**src/rtl/mem_bus_arbiter.sv**
```systemverilog
// mem_bus_arbiter
//   Shares one SRAM-style memory bus between the instruction-fetch port (IF,
//   read-only) and the MEM-stage data port (load/store with byte mask). One
//   request is latched at a time. The bus is held stable until it completes,
//   and the response is steered back to the requester that owns the bus.
//   The data port has priority. A starvation counter forces an IF grant after
//   STARVE_LIMIT consecutive data grants made while IF was waiting.
//
// Optional build macro: MEM_ARB_PERF_EN adds the perf_igrant, perf_dgrant and
//   perf_stall counter outputs.
//
// Ports
//   clk, reset        clock, synchronous active-high reset
//   excp_flush        pipeline exception flush (drops in-flight fetch data)
//   i_en/i_addr       fetch request (held until i_rdata_valid)
//   i_rdata[_valid]   fetch response, one-cycle valid pulse
//   d_en/d_we/d_addr/d_wmask/d_wdata   data request (held until response)
//   d_rdata[_valid], d_write_finish    data response pulses
//   mem_en/we/addr/wmask/wdata         bus request (registered, stable)
//   mem_rdata[_valid], mem_write_finish  bus completion inputs
//   perf_igrant/perf_dgrant/perf_stall  (MEM_ARB_PERF_EN only) event counters

module mem_bus_arbiter #(
    parameter int unsigned STARVE_LIMIT = 4
) (
    input  logic        clk,
    input  logic        reset,
    input  logic        excp_flush,

    input  logic        i_en,
    input  logic [31:0] i_addr,
    output logic [31:0] i_rdata,
    output logic        i_rdata_valid,

    input  logic        d_en,
    input  logic        d_we,
    input  logic [31:0] d_addr,
    input  logic [3:0]  d_wmask,
    input  logic [31:0] d_wdata,
    output logic [31:0] d_rdata,
    output logic        d_rdata_valid,
    output logic        d_write_finish,

    output logic        mem_en,
    output logic        mem_we,
    output logic [31:0] mem_addr,
    output logic [3:0]  mem_wmask,
    output logic [31:0] mem_wdata,
    input  logic [31:0] mem_rdata,
    input  logic        mem_rdata_valid,
    input  logic        mem_write_finish
`ifdef MEM_ARB_PERF_EN
    ,
    output logic [31:0] perf_igrant,
    output logic [31:0] perf_dgrant,
    output logic [31:0] perf_stall
`endif
);

    localparam logic [3:0] LIMIT = 4'(STARVE_LIMIT);

    typedef enum logic [1:0] {
        IDLE  = 2'd0,
        IBUSY = 2'd1,
        DBUSY = 2'd2
    } state_t;

    // Latched bus request; the bus is driven only from this register.
    typedef struct packed {
        logic        we;
        logic [31:0] addr;
        logic [3:0]  wmask;
        logic [31:0] wdata;
    } bus_req_t;

    state_t   state_q, state_d;
    bus_req_t req_q, req_d;
    logic [3:0] starve_q, starve_d;
    logic     drop_q, drop_d;
    logic     grant_i, grant_d;
    logic     done;

    // ------------------------------------------------------------------
    // Next-state / arbitration
    // ------------------------------------------------------------------
    always_comb begin
        state_d  = state_q;
        req_d    = req_q;
        starve_d = starve_q;
        drop_d   = drop_q;
        grant_i  = 1'b0;
        grant_d  = 1'b0;
        done     = 1'b0;

        case (state_q)
            IDLE: begin
                drop_d = 1'b0;
                // A flush cycle never starts a transaction: the fetch being
                // requested belongs to the squashed path.
                if (!excp_flush) begin
                    if (d_en && (!i_en || (starve_q < LIMIT))) begin
                        grant_d     = 1'b1;
                        state_d     = DBUSY;
                        req_d.we    = d_we;
                        req_d.addr  = d_addr;
                        req_d.wmask = d_wmask;
                        req_d.wdata = d_wdata;
                        if (i_en)
                            starve_d = (starve_q == 4'hF) ? 4'hF : starve_q + 4'd1;
                        else
                            starve_d = 4'd0;
                    end else if (i_en) begin
                        grant_i     = 1'b1;
                        state_d     = IBUSY;
                        req_d.we    = 1'b0;
                        req_d.addr  = i_addr;
                        req_d.wmask = 4'b0000;
                        req_d.wdata = 32'd0;
                        starve_d    = 4'd0;
                    end
                end
            end
            IBUSY: begin
                // Only a read completion ends a fetch.
                done = mem_rdata_valid;
                // The bus cycle must still finish, so a flush just marks the
                // returning data as unwanted.
                if (excp_flush)
                    drop_d = 1'b1;
                if (done) begin
                    state_d = IDLE;
                    drop_d  = 1'b0;
                end
            end
            DBUSY: begin
                // Completion kind follows the latched direction; the other
                // pulse is ignored. Flush does not affect data transactions.
                done = req_q.we ? mem_write_finish : mem_rdata_valid;
                if (done)
                    state_d = IDLE;
            end
            default: begin
                state_d = IDLE;
            end
        endcase
    end

    always_ff @(posedge clk) begin
        if (reset) begin
            state_q  <= IDLE;
            req_q    <= '0;
            starve_q <= 4'd0;
            drop_q   <= 1'b0;
        end else begin
            state_q  <= state_d;
            req_q    <= req_d;
            starve_q <= starve_d;
            drop_q   <= drop_d;
        end
    end

    // ------------------------------------------------------------------
    // Bus outputs: decoded from registered state only, so they are stable
    // for the whole transaction.
    // ------------------------------------------------------------------
    assign mem_en    = (state_q != IDLE);
    assign mem_we    = req_q.we;
    assign mem_addr  = req_q.addr;
    assign mem_wmask = req_q.wmask;
    assign mem_wdata = req_q.wdata;

    // ------------------------------------------------------------------
    // Response steering, same cycle as the bus completion pulse
    // ------------------------------------------------------------------
    always_comb begin
        i_rdata        = 32'd0;
        i_rdata_valid  = 1'b0;
        d_rdata        = 32'd0;
        d_rdata_valid  = 1'b0;
        d_write_finish = 1'b0;
        case (state_q)
            IBUSY: begin
                i_rdata       = mem_rdata;
                // A flush in the completion cycle itself must also squash.
                i_rdata_valid = done & ~drop_q & ~excp_flush;
            end
            DBUSY: begin
                d_rdata        = mem_rdata;
                d_rdata_valid  = done & ~req_q.we;
                d_write_finish = done &  req_q.we;
            end
            default: ;
        endcase
    end

`ifdef MEM_ARB_PERF_EN
    // ------------------------------------------------------------------
    // Performance counters (wrap at 2^32)
    // ------------------------------------------------------------------
    logic i_stall, d_stall;

    // A requester is stalled when it asks but neither wins this cycle nor
    // already owns the bus.
    assign i_stall = i_en & ~grant_i & (state_q != IBUSY);
    assign d_stall = d_en & ~grant_d & (state_q != DBUSY);

    always_ff @(posedge clk) begin
        if (reset) begin
            perf_igrant <= 32'd0;
            perf_dgrant <= 32'd0;
            perf_stall  <= 32'd0;
        end else begin
            if (grant_i)
                perf_igrant <= perf_igrant + 32'd1;
            if (grant_d)
                perf_dgrant <= perf_dgrant + 32'd1;
            if (i_stall | d_stall)
                perf_stall  <= perf_stall + 32'd1;
        end
    end
`endif

endmodule

```
**config.mk**
```make
export PLATFORM = ihp-sg13g2
export DESIGN_NAME = mem_bus_arbiter
export DESIGN_NICKNAME = d
export VERILOG_FILES = /design/src/rtl/mem_bus_arbiter.sv
export SDC_FILE = /design/constraint.sdc
export NUM_CORES = 1
export LEC_CHECK = 0
export ABC_AREA = 1
export BUFFER_PORTS_ARGS = -buffer_cell sg13g2_buf_1
export CAP_MARGIN = 25
export CORE_MARGIN = 35
export CORE_UTILIZATION = 49
export DETAILED_ROUTE_END_ITERATION = 10
export GPL_TIMING_DRIVEN = 0
export PLACE_DENSITY = 0.95
export SLEW_MARGIN = 10
export SYNTH_ARGS = -nofsm -noshare
export SYNTH_HDL_FRONTEND = slang
export SYNTH_SLANG_ARGS = --single-unit
```
**constraint.sdc**
```tcl
create_clock -name clk -period 3 [get_ports clk]
set_clock_uncertainty 0.1 [all_clocks]
set_input_delay 0.6 -clock clk [delete_from_list [all_inputs] [get_ports clk]]
set_output_delay 0.6 -clock clk [all_outputs]
set_load 0.01 [all_outputs]
```
; Word level (Yosys, flattened, before mapping)
; Cells that the tools add are included.
[word_totals]
word_cells = 56
register_bits = 76
inputBits = 140
[op_classes]
n_mux = 22
n_addsub = 1
n_eq_ne = 8
magnitude_cmp = 1
bitwise_logic = 7
n_reduce_logical = 10
[op_table]
columns = cell, count
row1 = $mux W69, 2
row2 = $mux W32, 2
row3 = $mux W4, 4
row4 = $mux W2, 5
row5 = $mux W1, 6
row6 = $ne A2 B2 Y1 const B, 3
row7 = $ne A3 B3 Y1 const B, 2
row8 = $pmux W2 S3, 1
row9 = $reduce_bool A2 Y1, 3
row10 = $add A4 B1 Y4 const B, 1
row11 = $and A1 B1 Y1, 4
row12 = $eq A4 B4 Y1 const B, 1
row13 = $lt A4 B3 Y1 const B, 1
row14 = $pmux W1 S2, 2
row15 = $reduce_and A4 Y1, 1
row16 = $not A1 Y1, 3
row17 = $reduce_and A3 Y1, 1
row18 = $eq A2 B1 Y1 const B, 1
row19 = $eq A2 B2 Y1 const B, 1
row20 = $logic_not A2 Y1, 1
row21 = $reduce_and A2 Y1, 1
row22 = $logic_and A1 B1 Y1, 1
row23 = $logic_not A1 Y1, 1
row24 = $logic_or A1 B1 Y1, 1

; Depth between registers and ports, before layout
[logic_depth]
depth_word = 6
depth_mapped = 8
depth_no_buf = 7

; Least setup slack after synthesis
; No wires, ideal clock.
[synth_timing]
path_kind = input port to output port
startpoint = input port mem_rdata_valid
endpoint = output port i_rdata_valid
path_buffers = 0
cell_stages = 2
t_required_ns = 2.300
path_slack_ns = 1.447
arrival_ns = 0.853
cell_sequence = inv_1 -> nor4_1
[synth_between]
elab_chain_cells = 5
[synth_lines]
columns = item, line_no
row1 = from (decl), 50  ; input logic mem_rdata_valid,
row2 = $mux W1, 138  ; done = req_q.we ? mem_write_finish : mem_rdata_valid;
row3 = $pmux W1 S2 (*), 95  ; case (state_q)
row4 = $and A1 B1 Y1 (*) (2 in a row), 185  ; i_rdata_valid = done & ~drop_q & ~excp_flush;
row5 = $mux W1 (*), 181  ; case (state_q)
row6 = to (decl), 33  ; output logic i_rdata_valid,
; Every way passes the cells marked *; elsewhere a longest branch is shown, timed or not.

; Worst setup path after layout
[layout_timing]
startpoint = register state_q[1]
endpoint = output port d_rdata[13]
[layout_between]
elab_chain_cells = 2
[layout_lines]
columns = item, line_no
row1 = from (decl), 76  ; state_t state_q, state_d;
row2 = from (signal assigned), 155  ; state_q <= state_d;
row3 = $eq A2 B2 Y1, 181
row4 = $mux W32, 181
row5 = to (decl), 40  ; output logic [31:0] d_rdata,
; No other way between the ends.

==> flow_summary.yaml <==
hold_path:
  timing.hold.worst.class: "reg -> reg"
  worstHoldEndpoint: "drop_q"
  timing.hold.worst_path_depth: 2
  hold_sp: "drop_q"
clocking:
  htreeDepth: 4
  clk_pin_slew_worst_paths_ns: 0.03
  ctsHoldBuffers: 0
  root_buffer: "buf_4"
  cts-resized-gates: 0
  number_of_post_cts_setup_repair_buffers: 0
  tritoncts: "done"
  clock_latency_reported_for_the_late_side_of_the_worst_skew_pair_ns: 0.33
  max-clock-path-buffers: 2
  clock_sinks: 75
  cts_made_buffers: 17
synth:
  synth_top_cell_area_share_pct: 49.13
  synthesis.area_per_instance_um2: 14.01
  synth_warnings: 1
  post_synth_inst_count: 534
  number_of_synthesized_register_bits: 75
  synthesis.area_um2: 7479
  post_synth_main_area_contributors: "dfrbpq_1, nor2_1, nor2b_1"
  synth.yosys.seq_area_share_pct: 49.13
  synth_cell_types: 17
  post-synth-top-area-cell: "dfrbpq_1"
sta:
  drv_slew: 0
  hold_viol: 0
  timing.hold.ws_ns: 0.1909
  totalNegativeSetupSlack_ns: 0
  fin_crit_ns: 1.978
  grt_setup_unrepaired: "no"
  final_min_period_over_clock_period_pct: 65.92
  number_of_max_fanout_violations_in_the_final_report: 1
  achievable-frequency_mhz: 505.7
  final-setup-viol-count: 0
  timing.max_slew.rel_slack_pct: 86.76
  max_slew.worst_pin.slew_ns: 0.3320
finish:
  fillerInstances: 724
  final_cell_utilization_of_the_core_pct: 74.07
  areaGrowthSynthToFinish_pct: 43.16
  layout.cell_area.non_filler_um2: 10710
  final_nets: 1080
  antenna_cells_inserted: 0
  drive_above_1_share_pct: 4.348
worst_setup_path:
  critPathLaunchType: "register"
  end_kind: "output port"
  regToRegStartpoint: "state_q[0]"
  required_ns: 2.30
  reg2reg_setup_slack_ns: 1.33
  critPathArrivalTime_ns: 1.28
  timing.reg2reg.worst_path_depth: 9
  path_max_fanout: 8
  timing_worst_setup_path_type: "reg -> out"
  worstReg2RegEnd: "mem_wdata[22]"
global_routing:
  grt_first_pass_wirelength_mm: 37.86
  grt_max_degree: 17
  first_global_vias: 4672
  grt-ovfl-total: 0
  antenna_violations_before_repair: 0
  grt.total_usage_pct: 9.435
detailed_routing:
  drt_via_density: 5.019
  ant_nets: 0
  routed_wire_length_per_instance_um: 28.86
  routed_wl_mm: 27.22
  route.vias.total: 4733
  total_iterations_of_the_first_detailed_routing_run: 4
  drc_errors: 0
  detailedRoute.firstIterationViolations: 225
pwr:
  vdd.ir_drop.worst_uv: 4918
  p_leak_nw: 284.7
  power_density_over_the_cells_nw_per_um2: 236.8
flow_run:
  cap_violations: 0
die:
  dieHeight_um: 193.5
  starting_utilization_of_the_core_area_pct: 51.74
  well_tap_cells: 0
  io_pins: 277
  die_w_um: 193.5
  rows: 31
  core_region_area_um2: 14460
  design.die.area_um2: 37460
placement:
  io_buffers: 275
  gp_congestion: 0.6362
  post-dp-hpwl_mm: 23.93
  placement.cell_area_um2: 10290
status:
  status: "complete, but fails checks"
  violated_checks: "max-fanout violations"
## logic make-up (layout without fill, tap and decap cells)
group           after synthesis  in the layout  share of synthesized area, %
buf+inv                      84            419                         8.976
other cells                   1             75                       0.09704
compound gates               78             78                         9.461
simple gates                296            296                         32.34
flops                        75             75                         49.13
## Yosys cell counts
library cell / n
inv_1: 42
nand3_1: 39
tiehi: 1
nand2_1: 49
nor4_1: 1
buf_8: 7
nor3_1: 33
nor2b_1: 68
nand3b_1: 1
buf_1: 20
buf_2: 13
o21ai_1: 34
dfrbpq_1: 75
inv_2: 2
nor2_1: 103
a21oi_1: 44
nor2_2: 2
## through the flow
stage | power, W | std cells | worst slack (ns)
finish | 0.002535 | 943 | 1.022
floorplan | 0.001688 | 608 | 1.447
detailed placement | 0.001876 | 921 | 0.8760
global placement | 0.001845 | 883 | 1.295
CTS | 0.002542 | 943 | 0.9758
global route | 0.002628 | 943 | 0.8525
## placed cells by master (no fill, tap or decap)
cell type,instances
a21oi_1,44
buf_1,333
buf_2,13
buf_4,1
buf_8,23
dfrbpq_1,75
inv_1,47
inv_2,2
nand2_1,49
nand3_1,39
nand3b_1,1
nor2_1,103
nor2_2,2
nor2b_1,68
nor3_1,33
nor4_1,1
o21ai_1,34
tiehi,75
## per-layer routing
metal | vias to the layer above | wire, µm | global-route usage, % | share of wire, %
Metal1 | 2503 | - | - | -
Metal5 | - | 0 | 0 | 0
Metal2 | 2111 | 12920 | 22.30 | 47
Metal4 | 0 | 905 | 0 | 3.3
Metal3 | 119 | 13390 | 16.05 | 49
## state kept, by name, summed over array words and instances, names as in the netlist
register   count
drop_q         1
mem_addr      32
mem_wdata     32
mem_we         1
mem_wmask      4
starve_q       3
state_q        2
## worst max-delay path by stage
stage	from	end	slack [ns]
floorplan	mem_rdata_valid	i_rdata_valid	1.45
global placement	mem_rdata_valid	i_rdata_valid	1.30
detailed placement	i_en	mem_wdata[28]	0.88
CTS	state_q[1]	d_rdata[11]	0.98
global route	state_q[1]	d_rdata[11]	0.85
finish	state_q[1]	d_rdata[13]	1.02
## worst max-delay path, stage by stage, from the launching register on
cell      delay [ns]
dfrbpq_1        0.21
inv_1           0.06
nor2_1          0.08
inv_1           0.11
buf_1           0.12
buf_1           0.14
nor2_1          0.10
buf_1           0.13
## cell type report
cell class	count	area (µm²)	area share (%)
Sequential cell	75	3674	34.32
Multi-Input combinational cell	374	3126	29.20
Timing Repair Buffer	313	2272	21.22
Tie cell	75	544.3	5.084
Buffer	40	428.2	3.999
Clock buffer	17	391.9	3.660
Inverter	44	243.1	2.271
Clock inverter	5	27.22	0.2542
## report_power, final
part,switching (W),internal (W)
Combinational,0.000241,0.000161
Clock,0.000263,0.000406
Sequential,0.0000236,0.00144
Total,0.000528,0.00201
Power figures use the tool's default switching activity.
